### src/rtl/abru_mem_pkg.sv
// Shared definitions for the image-RAM port arbiter: geometry, requester ids,
// arbiter state encoding and a one-hot helper.
package abru_mem_pkg;

    localparam int NUM_REQ = 3;
    localparam int ADDR_W  = 18;
    localparam int DATA_W  = 8;
    localparam int IDX_W   = $clog2(NUM_REQ);

    typedef enum int {
        REQ_RX   = 0,
        REQ_PROC = 1,
        REQ_TX   = 2
    } req_id_e;

    localparam logic [0:0] ARB_IDLE = 1'b0;
    localparam logic [0:0] ARB_BUSY = 1'b1;

    function automatic logic [NUM_REQ-1:0] idx_onehot(input logic [IDX_W-1:0] idx);
        return NUM_REQ'(1) << idx;
    endfunction

endpackage

### src/rtl/mem_port_arbiter_rr_pick.sv
// Combinational round-robin picker: first requester with req=1, searching
// upward with wrap from last_owner+1.
module rr_pick
    import abru_mem_pkg::*;
(
    input  logic [NUM_REQ-1:0] req,
    input  logic [IDX_W-1:0]   last_owner,
    output logic [IDX_W-1:0]   pick,
    output logic               any_req
);

    logic [IDX_W:0] cand;

    // Walk offsets from farthest to nearest so the nearest hit is written last.
    always_comb begin
        pick    = last_owner;
        any_req = |req;
        cand    = '0;
        for (int k = NUM_REQ; k >= 1; k--) begin
            cand = {1'b0, last_owner} + (IDX_W+1)'(k);
            if (cand >= (IDX_W+1)'(NUM_REQ)) begin
                cand = cand - (IDX_W+1)'(NUM_REQ);
            end
            if (req[cand[IDX_W-1:0]]) begin
                pick = cand[IDX_W-1:0];
            end
        end
    end

endmodule

### src/rtl/mem_port_arbiter.sv
// Round-robin burst arbiter sharing the single-port image RAM between the
// Rx writer, the processing core and the Tx retriever.
module mem_port_arbiter
    import abru_mem_pkg::*;
#(
    parameter int MAX_BURST = 1024
) (
    input  logic                      clk,
    input  logic                      rst_n,
    input  logic [NUM_REQ-1:0]        req,
    input  logic [NUM_REQ-1:0]        acc,
    input  logic [NUM_REQ-1:0]        wen,
    input  logic [NUM_REQ*ADDR_W-1:0] addr,
    input  logic [NUM_REQ*DATA_W-1:0] wdata,
    output logic [NUM_REQ-1:0]        gnt,
    output logic [NUM_REQ-1:0]        rvalid,
    output logic [DATA_W-1:0]         rdata,
    output logic                      ram_en,
    output logic                      ram_wen,
    output logic [ADDR_W-1:0]         ram_addr,
    output logic [DATA_W-1:0]         ram_din,
    input  logic [DATA_W-1:0]         ram_dout,
    output logic [0:0]                arb_state
);

    localparam int CNT_W = $clog2(MAX_BURST + 1);

    logic [0:0]       state;
    logic [IDX_W-1:0] owner;
    logic [IDX_W-1:0] last_owner;
    logic [IDX_W-1:0] pick;
    logic             any_req;
    logic [CNT_W-1:0] beat_cnt;
    logic             rd_pend;
    logic [IDX_W-1:0] rd_owner;

    logic own_req;
    logic own_acc;
    logic others_waiting;
    logic burst_full;

    rr_pick u_pick (
        .req        (req),
        .last_owner (last_owner),
        .pick       (pick),
        .any_req    (any_req)
    );

    // gnt is one-hot-or-zero, so masking with it selects the owner's lines.
    always_comb begin
        own_req        = |(req & gnt);
        own_acc        = |(acc & gnt);
        others_waiting = |(req & ~gnt);
        burst_full     = own_acc && (beat_cnt == CNT_W'(MAX_BURST - 1));
    end

    always_comb begin
        ram_en   = own_acc;
        ram_wen  = |(acc & wen & gnt);
        ram_addr = '0;
        ram_din  = '0;
        for (int i = 0; i < NUM_REQ; i++) begin
            if (gnt[i]) begin
                ram_addr = addr[i*ADDR_W +: ADDR_W];
                ram_din  = wdata[i*DATA_W +: DATA_W];
            end
        end
    end

    always_ff @(posedge clk) begin
        if (!rst_n) begin
            state      <= ARB_IDLE;
            owner      <= '0;
            last_owner <= IDX_W'(REQ_TX);
            beat_cnt   <= '0;
            gnt        <= '0;
            rd_pend    <= 1'b0;
            rd_owner   <= '0;
        end else begin
            rd_pend  <= ram_en & ~ram_wen;
            rd_owner <= owner;
            if (state == ARB_IDLE) begin
                if (any_req) begin
                    state    <= ARB_BUSY;
                    owner    <= pick;
                    gnt      <= idx_onehot(pick);
                    beat_cnt <= '0;
                end
            end else begin
                // The beat that fills the burst is still honoured; release takes effect at this edge.
                if (!own_req || (burst_full && others_waiting)) begin
                    state      <= ARB_IDLE;
                    gnt        <= '0;
                    last_owner <= owner;
                    beat_cnt   <= '0;
                end else if (burst_full) begin
                    beat_cnt <= '0;
                end else if (own_acc) begin
                    beat_cnt <= beat_cnt + CNT_W'(1);
                end
            end
        end
    end

    assign rvalid    = rd_pend ? idx_onehot(rd_owner) : '0;
    assign rdata     = ram_dout;
    assign arb_state = state;

endmodule

### config.mk
export PLATFORM = asap7
export DESIGN_NAME = mem_port_arbiter
export DESIGN_NICKNAME = d
export VERILOG_FILES = /design/src/rtl/abru_mem_pkg.sv /design/src/rtl/mem_port_arbiter_rr_pick.sv /design/src/rtl/mem_port_arbiter.sv
export SDC_FILE = /design/constraint.sdc
export NUM_CORES = 1
export LEC_CHECK = 0
export BUFFER_PORTS_ARGS = -buffer_cell BUFx2_ASAP7_75t_R
export CORE_MARGIN = 1
export CORE_UTILIZATION = 47
export CORNER = TC
export CTS_CLUSTER_SIZE = 40
export DETAILED_ROUTE_END_ITERATION = 8
export PLACE_DENSITY = 0.95
export SLEW_MARGIN = 20
export SYNTH_ARGS = -nofsm -noshare
export SYNTH_HDL_FRONTEND = slang
export SYNTH_HIERARCHICAL = 1
export SYNTH_MINIMUM_KEEP_SIZE = 0
export SYNTH_SLANG_ARGS = --single-unit
### constraint.sdc
# times in ps, capacitances in fF
create_clock -name clk -period 725 [get_ports clk]
set_clock_uncertainty 20 [all_clocks]
set_input_delay 0 -clock clk [delete_from_list [all_inputs] [get_ports clk]]
set_output_delay 0 -clock clk [all_outputs]
set_load 3 [all_outputs]
# Word-level counts from Yosys, hierarchy flattened
# Cells that the tools add are included.
# totals
ff_bits	22
latchBits	0
ram_bits	0
romBits	0
input_bits	97
output_inout_bits	43
word_cells	78
memories	0
# op_classes
addsub	7
multipliers	0
div_mod_pow	0
order_cmp	6
n_eq_ne	3
n_shift	2
muxes	30
bitwise	9
n_reduce_logical	14
# ops
operator	n
11-bit two-way mux	5
18-bit two-way mux	3
8-bit two-way mux	3
3-bit AND	5
3-bit OR reduction	5
2-bit two-way mux	6
3-bit two-way mux	4
11-bit by 1-bit adder with 11-bit output (second input constant)	1
11-bit by 10-bit equality test with 1-bit output (second input constant)	1
3-bit by 2-bit >= comparator with 1-bit output (second input constant)	3
2-bit by 3-bit < comparator with 1-bit output (second input constant)	3
2-bit AND reduction	4
2-bit by 2-bit adder with 3-bit output (second input constant)	2
1-bit binary-select mux with 2-bit select	3
1-bit two-way mux	6
1-bit by 2-bit << shifter with 3-bit output (first input constant)	2
2-bit subtractor (second input constant)	3
4-bit by 2-bit != test with 1-bit output (second input constant)	1
2-bit by 1-bit adder with 3-bit output (second input constant)	1
3-bit NOT	1
1-bit logical AND	2
2-bit by 1-bit != test with 1-bit output (second input constant)	1
1-bit NOT	2
2-bit nonzero test	1
other kinds (3)	3

# Depth between registers and ports, before layout
# Gate-level depths: netlist of the first run.
# logic_depth
ltp_word	11
depth_mapped	8
mapped_depth_nobuf	8

# Modules after synthesis
# The synthesis of the first run kept the hierarchy.
# by_module_without_submodules
mod	n_inst	cells_each	area_each_um2	seq_area_each_um2
mem_port_arbiter	1	206	24.669	6.415
rr_pick	1	12	1.064	0.000

# Least setup slack after synthesis of the first run
# OpenSTA, ideal clock, no wires.
# synth_timing
path_kind	reg2reg
from	register beat_cnt[0]
to	register beat_cnt[7]
setup_time_ps	6.5
arrival_ps	299.4
t_required_ps	698.5
slack_ps	399.1
stages_incl_launch_ff	8
n_path_buf	1
synth_period_minus_slack_ps	325.9
path_cell_list	DFFHQNx1 OR3x1 BUFx6f OR3x1 OR5x1 AND3x2 OA211x2 AO221x2
# synth_via
elab_chain_cells	6
elab_cells_between_ends	11
classes_between	1 x add/sub; 2 x eq/ne; 4 x mux; 4 x reduce/logical
# synth_lines
element	line_no	rtl
start, declared	mem_port_arbiter.sv:33	logic [CNT_W-1:0] beat_cnt;
start signal, assigned	mem_port_arbiter.sv:99	beat_cnt <= beat_cnt + CNT_W'(1);
parallel branches: the longest is 6 deep, another holds 11-bit by 1-bit adder with 11-bit output	--	
# Parallel ways; which one is timed is not known. The select of a mux whose other input is x is not followed.
# A chain may end at the register's enable or synchronous reset.

# Worst setup path in the final report of the first run
# layout_timing
from	register gnt[2]
to	register beat_cnt[10]
# layout_via
elab_chain_cells	7
elab_cells_between_ends	16
classes_between	1 x eq/ne; 3 x mux; 4 x bitwise; 8 x reduce/logical
# layout_lines
element	line_no	rtl
start, declared	mem_port_arbiter.sv:15	output logic [NUM_REQ-1:0] gnt,
start signal, assigned	mem_port_arbiter.sv:86	gnt <= idx_onehot(pick);
3-bit AND / 3-bit NOT (equally long branches)	mem_port_arbiter.sv:52, mem_port_arbiter.sv:53	
3-bit OR reduction / 3-bit AND (equally long branches)	mem_port_arbiter.sv:52, mem_port_arbiter.sv:53	
1-bit logical AND / 3-bit OR reduction (equally long branches)	mem_port_arbiter.sv:54, mem_port_arbiter.sv:53	
1-bit logical AND	mem_port_arbiter.sv:91	if (!own_req || (burst_full && others_waiting)) begin
1-bit logical OR	mem_port_arbiter.sv:91	
4-bit by 2-bit != test with 1-bit output (no line) / 11-bit two-way mux (equally long branches)	--	
2-bit AND reduction (no line) / 11-bit two-way mux (equally long branches)	--	
# Parallel ways exist; a longest one is shown, timed or not.

==> flow_metrics.tcl, run 1 <==
set metrics [dict create \
    outcome "finished, final reports clean" \
    wl_m4_um 153 \
    max_stage_delay_ps 139 \
    coreArea_um2 53.5 \
    slowest_stage "DFFHQNx1" \
    vias 2777 \
    synthAdderAreaFrac_pct 0 \
    cts_root_buffer "BUFx2" \
    grt_pass1_vias 2575 \
    synth.cell_area_um2 25.7 \
    fmax_ghz 2.50 \
    fill_cells 285 \
    yosysSeqAreaShare_pct 24.9 \
    drcViolationCount 0 \
    synth_flop_cell "DFFHQNx1" \
    gp_congestion 0.599 \
    slew_headroom_pct 38.2 \
    fin_crit_ps 400 \
    drive_gt1_share_pct 63.2 \
    synth_seq_cells 22 \
    synth_comb_area_leader "compound AO/OA/AOI/OAI gates" \
    die_area_um2 88.3 \
    clock_path_buffers 2 \
    setup_viol 0 \
    grt_usage_pct 10.3 \
    synth_top_area_cell "DFFHQNx1" \
    period_share_pct 55.2 \
    cp-start-kind "flop" \
    cts_made_buffers 3 \
    rows 27 \
    n_antenna_cell 0 \
    htreeDepth 1 \
    clock_latency_ps 48 \
    pin_count 140 \
    p_leak_nw 33.8 \
    hold_class "input pin to flop" \
    cts_tree "done" \
    dp_hpwl_um 616 \
    grt_max_degree 31 \
    overflow 0 \
    die_y_um 9.40 \
    ir_drop_v 0.000968 \
    cts_sinks 22 \
    ctsResizeCount 0 \
    num-nets-final 446 \
    placed_area_um2 34.7 \
    dieWidth_um 9.40 \
    fin_area_um2 36.8 \
    dp_slack_ps 339 \
    grt_pass1_wl_um 1180 \
    start_util_pct 48.1 \
    post_drt_wl_per_cell_um 1.97 \
    syn2layout_area_growth_pct 42.9 \
    ant_nets 0 \
    critPathKind "flop to flop" \
    synth_compound_area_share_pct 41.8 \
    async_reset_ff_share_pct 0 \
    setup_ws_ps 325 \
    first_pass_iters 6 \
    wl_m2_um 237 \
    syn_inst 218 \
    drt-initial-drc-count 118 \
    wl_m3_um 342 \
    drv_cap 0 \
    rsz0062_at_grt "false" \
    netlist_top_cells_area "DFFHQNx1 25%, AO221x1 15%, OA21x2 12%, BUFx2 5.9%, AND3x1 4.4%" \
    clk_pin_slew_ps 40 \
    critPathMaxFanout 30 \
    path_cells "INVx1 > AO222x2 > AO31x2 > OR4x1 > XNOR2x2 > AND2x2" \
    drv_slew 0 \
    yosysTopAreaCellShare_pct 24.9 \
    placed_cells 374 \
    synth_simple_gate_area_share_pct 20.0 \
    required_ps 742 \
    layout.cells.non_filler 402 \
    arrival_ps 417 \
    vias_per_cell 6.91 \
    multi_input_area_um2 16.4 \
    cp-end-kind "flop" \
    setup_tns_ps 0 \
    synth_warnings 33 \
    avgSynthCellArea_um2 0.118 \
    worstMarginPinSlew_ps 198 \
    power_density_nw_per_um2 2950 \
    synth-xor-area-share_pct 1.87 \
    portBuffers 123 \
    ys_types 33 \
    hold_violations 0 \
    drt-total-wl_um 793 \
    seqCellArea_um2 6.42 \
    synth_nets 315 \
]
cells in the final DEF, fill, tap and decap left out:
cell type    n
NOR3x1       1
OA21x2      30
AND3x2       1
OR3x1       11
INVx2        3
BUFx3        1
AO221x1     26
OA222x2      1
AO222x2      2
OR4x2        1
NOR2x1       3
OR5x1        1
AO22x1       1
OR2x2        1
AOI21x1      1
OA211x2      9
XNOR2x2      2
INVx1       25
AO21x1       5
OR2x4        1
OAI21x1      8
AO31x2       1
BUFx4f       1
DFFHQNx1    22
AO221x2      2
BUFx2      150
NAND2x1      7
XOR2x2       1
AND3x1      13
AND2x2      12
AND5x1       1
AND4x1       1
AO33x2       1
OR4x1        2
per-stage QoR:
step                hold slack, ps  utilization [%]  power [W]
global route                  1.70             68.7   0.000112
floorplan                    -13.0                -  0.0000741
global placement             -19.9             64.8  0.0000887
detailed placement           -19.9             64.8  0.0000893
finish                       0.942             68.7   0.000109
CTS                          0.341             68.7   0.000109
cell families after synthesis:
kind of cell              Yosys count
AOI/OAI and AO/OA                  87
xor gates and xnor gates            3
buffers and inverters              50
DFF                                22
and+or+nand+nor                    56
synthesized netlist by cell type (2+ instances only):
cell type and instances:
INVx2 3, AND2x2 12, INVx1 25, OA211x2 9, OA21x2 30, NAND2x1 7
AO221x1 26, NOR2x1 3, AND3x1 13, AO221x2 2, OR3x1 11, AO222x2 2
OR4x1 2, AO21x1 5, BUFx2 21, XNOR2x2 2, DFFHQNx1 22, OAI21x1 8
power breakdown:
part | leakage [nW] | switching [W] | internal [W]
Clock | 0.341 | 0.0000110 | 0.00000680
Sequential | 4.86 | 0.00000196 | 0.0000378
Combinational | 28.6 | 0.0000238 | 0.0000273
Total | 33.8 | 0.0000367 | 0.0000719
what timing repair did:
action | in CTS | in global routing
setup buffers | 0 | 0
endpoints found under the hold margin | 26 | 0
hold buffers | 24 | 0
worst paths after layout:
check / from / endpoint / slack (ps) / cells past startpoint
max: gnt[2]$_SDFFE_PN0P_ / beat_cnt[10]$_SDFFE_PN0P_ / 325 / 6
min: acc[1] / rd_pend$_SDFF_PN0_ / 0.9 / 5
max reg2reg: gnt[2]$_SDFFE_PN0P_ / beat_cnt[10]$_SDFFE_PN0P_ / 325 / 6
min reg2reg: owner[0]$_SDFFE_PN0P_ / rd_owner[0]$_SDFF_PN0_ / 48 / 2
metal layers:
| layer | vias up | global-route usage (%) |
|---|---|---|
| M1 | 1069 | - |
| M4 | 66 | 4.42 |
| M2 | 1362 | 21.9 |
| M5 | 2 | 4.19 |
| M7 | - | 0 |
| M6 | 0 | 0 |
| M3 | 278 | 19.7 |
critical path, delay by kind of cell (launching register included):
family	cells	cell delay, ps
flip-flops	1	139
AO/OA/AOI/OAI	2	95
AND/OR/NAND/NOR	2	64
buffers and inverters	1	33
XOR/XNOR	1	30
cell type report:
cell class | instances | share of cell area, %
Clock buffer | 4 | 0.912
Inverter | 28 | 3.45
Multi-Input combinational cell | 146 | 44.5
Sequential cell | 22 | 17.4
Tap cell | 54 | 4.28
Timing Repair Buffer | 148 | 29.4
state kept, by name (all words and copies together), names as in the netlist:
name and count:
rd_owner 2, gnt 3, last_owner 2, beat_cnt 11
arb_state 1, owner 2, rd_pend 1
(Power assumes the default switching activity.)
==> inputs of run 2 (changes only) <==
ABC_AREA = 1   (was not set)
CORE_UTILIZATION = 43   (was 47)
PLACE_DENSITY = 0.88   (was 0.95)
clock period = 330 ps   (was 725 ps; I/O delays follow)
==> run 2 against run 1 <==
Against the previous run: clock power increased by 110%; final area increased by 23%; power increased to 3.5 times the previous value; synthesized cell count increased by 38%; first-iteration DRC count increased by 5.1%; core utilization decreased by 9.2 points; via count increased by 17%; wire length increased by 16%; register-to-register slack got worse by 310 ps.
==> flow_metrics.tcl, run 2 <==
set metrics [dict create \
    cp-start-kind "flop" \
    dp_hpwl_um 716 \
    drt-total-wl_um 922 \
    n_antenna_cell 0 \
    ir_drop_v 0.00211 \
    largestRegisters "beat_cnt (11), gnt (3)" \
    ys_types 29 \
    vias_per_cell 6.51 \
    fin_area_um2 45.3 \
    p_leak_nw 41.1 \
    coreArea_um2 76.0 \
    overflow 0 \
    layout.cells.non_filler 498 \
    gp_congestion 0.539 \
    syn2layout_area_growth_pct 34.0 \
    mostFrequentLayoutCell "BUFx2" \
    syn_inst 301 \
    synth_nets 398 \
    die_area_um2 118 \
    drv_cap 0 \
    critPathKind "flop to flop" \
    drv_slew 0 \
    required_ps 350 \
    clock_latency_ps 52 \
    top_register "beat_cnt" \
    htreeDepth 1 \
    dieWidth_um 10.9 \
    post_drt_wl_per_cell_um 1.85 \
    yosysTopAreaCellShare_pct 19.0 \
    arrival_ps 333 \
    yosysSeqAreaShare_pct 19.0 \
    num-nets-final 532 \
    drive_gt1_share_pct 49.5 \
    synth_top_area_cell "DFFHQNx1" \
    pin_count 140 \
    clock_path_buffers 2 \
    period_share_pct 94.9 \
    worstMarginPinSlew_ps 153 \
    power_density_nw_per_um2 8290 \
    rsz0062_at_grt "false" \
    drcViolationCount 0 \
    placed_area_um2 43.1 \
    setup_viol 0 \
    grt_max_degree 30 \
    placed_cells 469 \
    synth_seq_cells 22 \
    critPathMaxFanout 4 \
    layout_common_cells "151 x BUFx2, 35 x INVx1, 35 x AND3x1, 32 x AO21x1, 26 x OA22x2" \
    largest_reg_flops 11 \
    fin_util_pct 59.5 \
    hold_violations 0 \
    vias 3243 \
    clk_pin_slew_ps 44 \
    ant_nets 0 \
    fin_crit_ps 313 \
    cts_tree "done" \
    first_pass_iters 4 \
    grt_usage_pct 9.31 \
    cp-end-kind "flop" \
    die_y_um 10.9 \
    grt_pass1_vias 3084 \
    setup_tns_ps 0 \
    synth_flop_cell "DFFHQNx1" \
    hold_class "input pin to flop" \
    synth.cell_area_um2 33.8 \
    fmax_ghz 3.19 \
    portBuffers 123 \
    cts_made_buffers 3 \
    post-synth-top-count-cell "INVx1" \
    avgSynthCellArea_um2 0.112 \
    slew_headroom_pct 52.2 \
    outcome "finished, final reports clean" \
    grt_pass1_wl_um 1470 \
    cts_root_buffer "BUFx2" \
    cts_sinks 22 \
    rows 32 \
    drt-initial-drc-count 124 \
    async_reset_ff_share_pct 0 \
    start_util_pct 44.4 \
    synth_warnings 33 \
    netlist_top_cells_area "DFFHQNx1 19%, OA22x2 11%, AND3x1 9.1%, AO21x1 8.3%, AOI21x1 7.6%" \
    synth_top_cells_by_count "36 x INVx1, 35 x AND3x1, 32 x AO21x1" \
]
run 2: power by group:
part           internal (W)  total (W)  switching [W]
registers         0.0000893  0.0000946     0.00000538
logic              0.000112   0.000243       0.000131
clock network     0.0000108  0.0000378      0.0000271
total              0.000212   0.000375       0.000164
run 2: cell families (layout without fill, tap and decap cells):
family / Yosys count / after routing / synth area share [%]
simple gates: 102 / 102 / 30.9
buf+inv: 70 / 203 / 12.5
flops: 22 / 22 / 19.0
compound gates: 101 / 101 / 34.7
xor+xnor: 6 / 6 / 2.89
run 2: timing repair:
| action | 4_1_cts | 5_1_grt |
|---|---|---|
| gates resized for setup | 0 | 1 |
| hold buffers | 25 | 0 |
| setup endpoints to repair | 0 | 1 |
| setup buffers | 0 | 0 |
| endpoints found under the hold margin | 17 | 0 |
run 2: critical path, stage by stage (launching register included):
cell	delay [ps]
DFFHQNx1	61
INVx1	36
INVx2	20
OA21x2	28
AOI22x1	13
BUFx2	21
OAI21x1	13
BUFx2	23
INVx1	13
AND4x1	30
INVx1	11
AOI21x1	11
run 2: layout make-up:
class                   instances  area (um^2)
clock buffers                   3        0.219
flip-flops and latches         22         6.42
clock inverters                 1       0.0729
inverters                      43         2.06
repair buffers                156         11.5
well taps                      64         1.87
fillers                       400         30.8
multi-input cells             209         23.1
run 2: stage by stage:
stage	power (W)	hold WS (ps)	worst slack [ps]
after global routing	0.000388	2.08	5.57
after CTS	0.000375	1.01	7.88
after global placement	0.000329	-19.9	47.4
after floorplan	0.000275	-0.987	56.1
after detailed placement	0.000332	-19.9	38.5
final	0.000375	0.112	16.8
run 2: routing by layer:
metal,track usage (%),vias up,wire (um)
M5,3.40,0,60
M2,20.1,1638,309
M7,0,-,0
M6,0,0,0
M1,-,1285,-
M4,3.71,75,119
M3,18.2,245,433
run 2: path summary, 6_finish.rpt:
path | depth (start not counted) | end | startpoint | slack (ps)
setup / recovery | 11 | gnt[2]$_SDFFE_PN0P_ | last_owner[1]$_SDFFE_PN1P_ | 17
setup reg to reg | 11 | gnt[2]$_SDFFE_PN0P_ | last_owner[1]$_SDFFE_PN1P_ | 17
hold / removal | 6 | rd_pend$_SDFF_PN0_ | wen[1] | 0.1
hold reg to reg | 1 | rd_owner[1]$_SDFF_PN0_ | owner[1]$_SDFFE_PN0P_ | 27
==> inputs of run 3 (changes only) <==
ABC_AREA = not set   (was 1)
CORE_UTILIZATION = 39   (was 43)
PLACE_DENSITY = 0.87   (was 0.88)
==> run 3 against run 2 <==
Against the previous run: global-route usage is 0.16 points lower; maximum frequency is 2.9% lower; hold slack better by 0.10 ps; sequential share of layout area is 2.7 points higher; sequential power is 9.3% lower; power is 36% lower; worst setup slack worse by 9.5 ps; die area is 13% lower; core utilization is 0.69 points higher; wire length is 11% lower; register-to-register slack worse by 9.5 ps; final cell count is 16% lower; critical path type unchanged; largest cell class unchanged; largest power group unchanged; highest routed layer unchanged.
==> flow_metrics.tcl, run 3 (synthesis gave the netlist of run 1 again) <==
set metrics [dict create \
    die_area_um2 102 \
    hold_depth 5 \
    rr_worst_depth 6 \
    fmax_ghz 3.10 \
    start_util_pct 40.8 \
    placed_area_um2 35.4 \
    clock_path_buffers 2 \
    slowest_stage "DFFHQNx1" \
    worstHoldStart "req[0]" \
    clk_pin_slew_ps 39 \
    r2r-start "beat_cnt[5]$_SDFFE_PN0P_" \
    htreeDepth 1 \
    dp_hpwl_um 630 \
    grt_max_degree 30 \
    min_to "arb_state$_SDFF_PN0_" \
    ant_nets 0 \
    critPathMaxFanout 6 \
    fill_cells 339 \
    cp-end-kind "flop" \
    drt-total-wl_um 816 \
    cp-startpoint "beat_cnt[5]$_SDFFE_PN0P_" \
    drv_slew 0 \
    worstMarginPinSlew_ps 86.6 \
    ir_drop_v 0.00196 \
    dieWidth_um 10.1 \
    p_leak_nw 36.1 \
    slew_headroom_pct 72.9 \
    multi_input_area_um2 16.4 \
    setup_tns_ps 0 \
    ctsResizeCount 0 \
    r2r_end "beat_cnt[9]$_SDFFE_PN0P_" \
    mostFrequentLayoutCell "BUFx2" \
    ff2ff_setup_slack_ps 7 \
    cts_made_buffers 3 \
    period_share_pct 97.8 \
    layout_common_cells "151 x BUFx2, 30 x OA21x2, 26 x AO221x1, 25 x INVx1, 22 x DFFHQNx1" \
    combPwrFrac_pct 48.2 \
    gp_congestion 0.520 \
    p_int_w 0.000160 \
    p_sw_w 0.0000814 \
    power_density_nw_per_um2 6350 \
    drive_gt1_share_pct 64.4 \
    drcViolationCount 0 \
    arrival_ps 356 \
    clkPwrFrac_pct 16.2 \
    post_drt_wl_per_cell_um 1.95 \
    top_register "beat_cnt" \
    coreArea_um2 63.0 \
    fin_crit_ps 323 \
    die_y_um 10.1 \
    vias 2845 \
    largestRegisters "beat_cnt (11), gnt (3)" \
    first_pass_iters 6 \
    grt_usage_pct 9.16 \
    drv_cap 0 \
    num-nets-final 458 \
    placed_cells 385 \
    largest_reg_flops 11 \
    setup_viol 0 \
    cts_root_buffer "BUFx2" \
    critPathKind "flop to flop" \
    syn2layout_area_growth_pct 47.4 \
    overflow 0 \
    power_frac_seq_pct 35.6 \
    hold_class "input pin to flop" \
    rsz0062_at_grt "false" \
    n_antenna_cell 0 \
    grt_pass1_vias 2529 \
    outcome "finished, final reports clean" \
    swShare_pct 33.8 \
    max_stage_delay_ps 67 \
    vias_per_cell 6.81 \
    cts_tree "done" \
    fin_area_um2 37.9 \
    portBuffers 123 \
    grt_pass1_wl_um 1210 \
    rows 29 \
    clock_latency_ps 49 \
    path_cells "OR4x2 > OR3x1 > OR5x1 > AND3x2 > OA211x2 > AO221x2" \
    required_ps 364 \
    fin_util_pct 60.2 \
    pin_count 140 \
    cp-start-kind "flop" \
    hold_violations 0 \
    cts_sinks 22 \
    drt-initial-drc-count 100 \
    layout.cells.non_filler 418 \
    seqCellArea_um2 6.42 \
]
==> run 3: changes by cell type in the layout (fill, tap and decap cells not counted), sizes merged, moves of 21 or more <==
cell / change
AO221: +28
OA21: +28
AO21: -27
OA22: -26
AND3: -21
AOI21: -21
==> run 3: how the worst max path moves through the flow <==
stage,end,slack [ps],cells after the start
after global routing,last_owner[1]$_SDFFE_PN1P_,2,8
final,beat_cnt[9]$_SDFFE_PN0P_,7,6
after floorplan,beat_cnt[7]$_SDFFE_PN0P_,4,7
after global placement,beat_cnt[7]$_SDFFE_PN0P_,15,6
after detailed placement,beat_cnt[9]$_SDFFE_PN0P_,11,6
after CTS,last_owner[1]$_SDFFE_PN1P_,9,8
==> run 3: timing repair <==
action                                  4_1_cts  5_1_grt
hold buffers                                 25        0
hold endpoints to repair                     26        0
setup buffers                                 0        4
endpoints found under the setup margin        0        2
==> run 3: stage by stage <==
step                total power (W)  hold slack [ps]  worst slack (ps)
CTS                        0.000240           0.0832              9.19
floorplan                  0.000163            -13.0              4.13
global placement           0.000197            -19.9              15.5
finish                     0.000241            0.213              7.31
global route               0.000249            0.592              2.11
detailed placement         0.000198            -19.9              11.5
==> run 3: cell type report <==
cell class	count	area share, %
flip-flops and latches	22	16.9
clock buffers	4	0.884
multi-input cells	146	43.2
inverters	28	3.34
well taps	58	4.46
repair buffers	160	31.2
==> run 3: per-layer routing <==
layer	global-route usage [%]	vias up	wire, um
M4	3.77	49	148
M3	17.1	258	343
M7	0	-	0
M1	-	1093	-
M2	20.3	1445	279
M6	0	0	0
M5	3.59	0	45
==> run 3: critical path: cells and delay by family, from the launching register on <==
kind / cells / cell delay [ps]
compound gates: 2 / 72
simple gates: 4 / 167
flops: 1 / 67
==> run 3: power by group through the flow <==
stage / registers (W) / clock network [W] / logic (W)
2_1_floorplan: 0.0000892 / 0 / 0.0000734
3_5_place_dp: 0.0000895 / 0 / 0.000109
6_report: 0.0000858 / 0.0000390 / 0.000116
3_3_place_gp: 0.0000894 / 0 / 0.000108
5_1_grt: 0.0000860 / 0.0000422 / 0.000121
4_1_cts: 0.0000859 / 0.0000389 / 0.000116
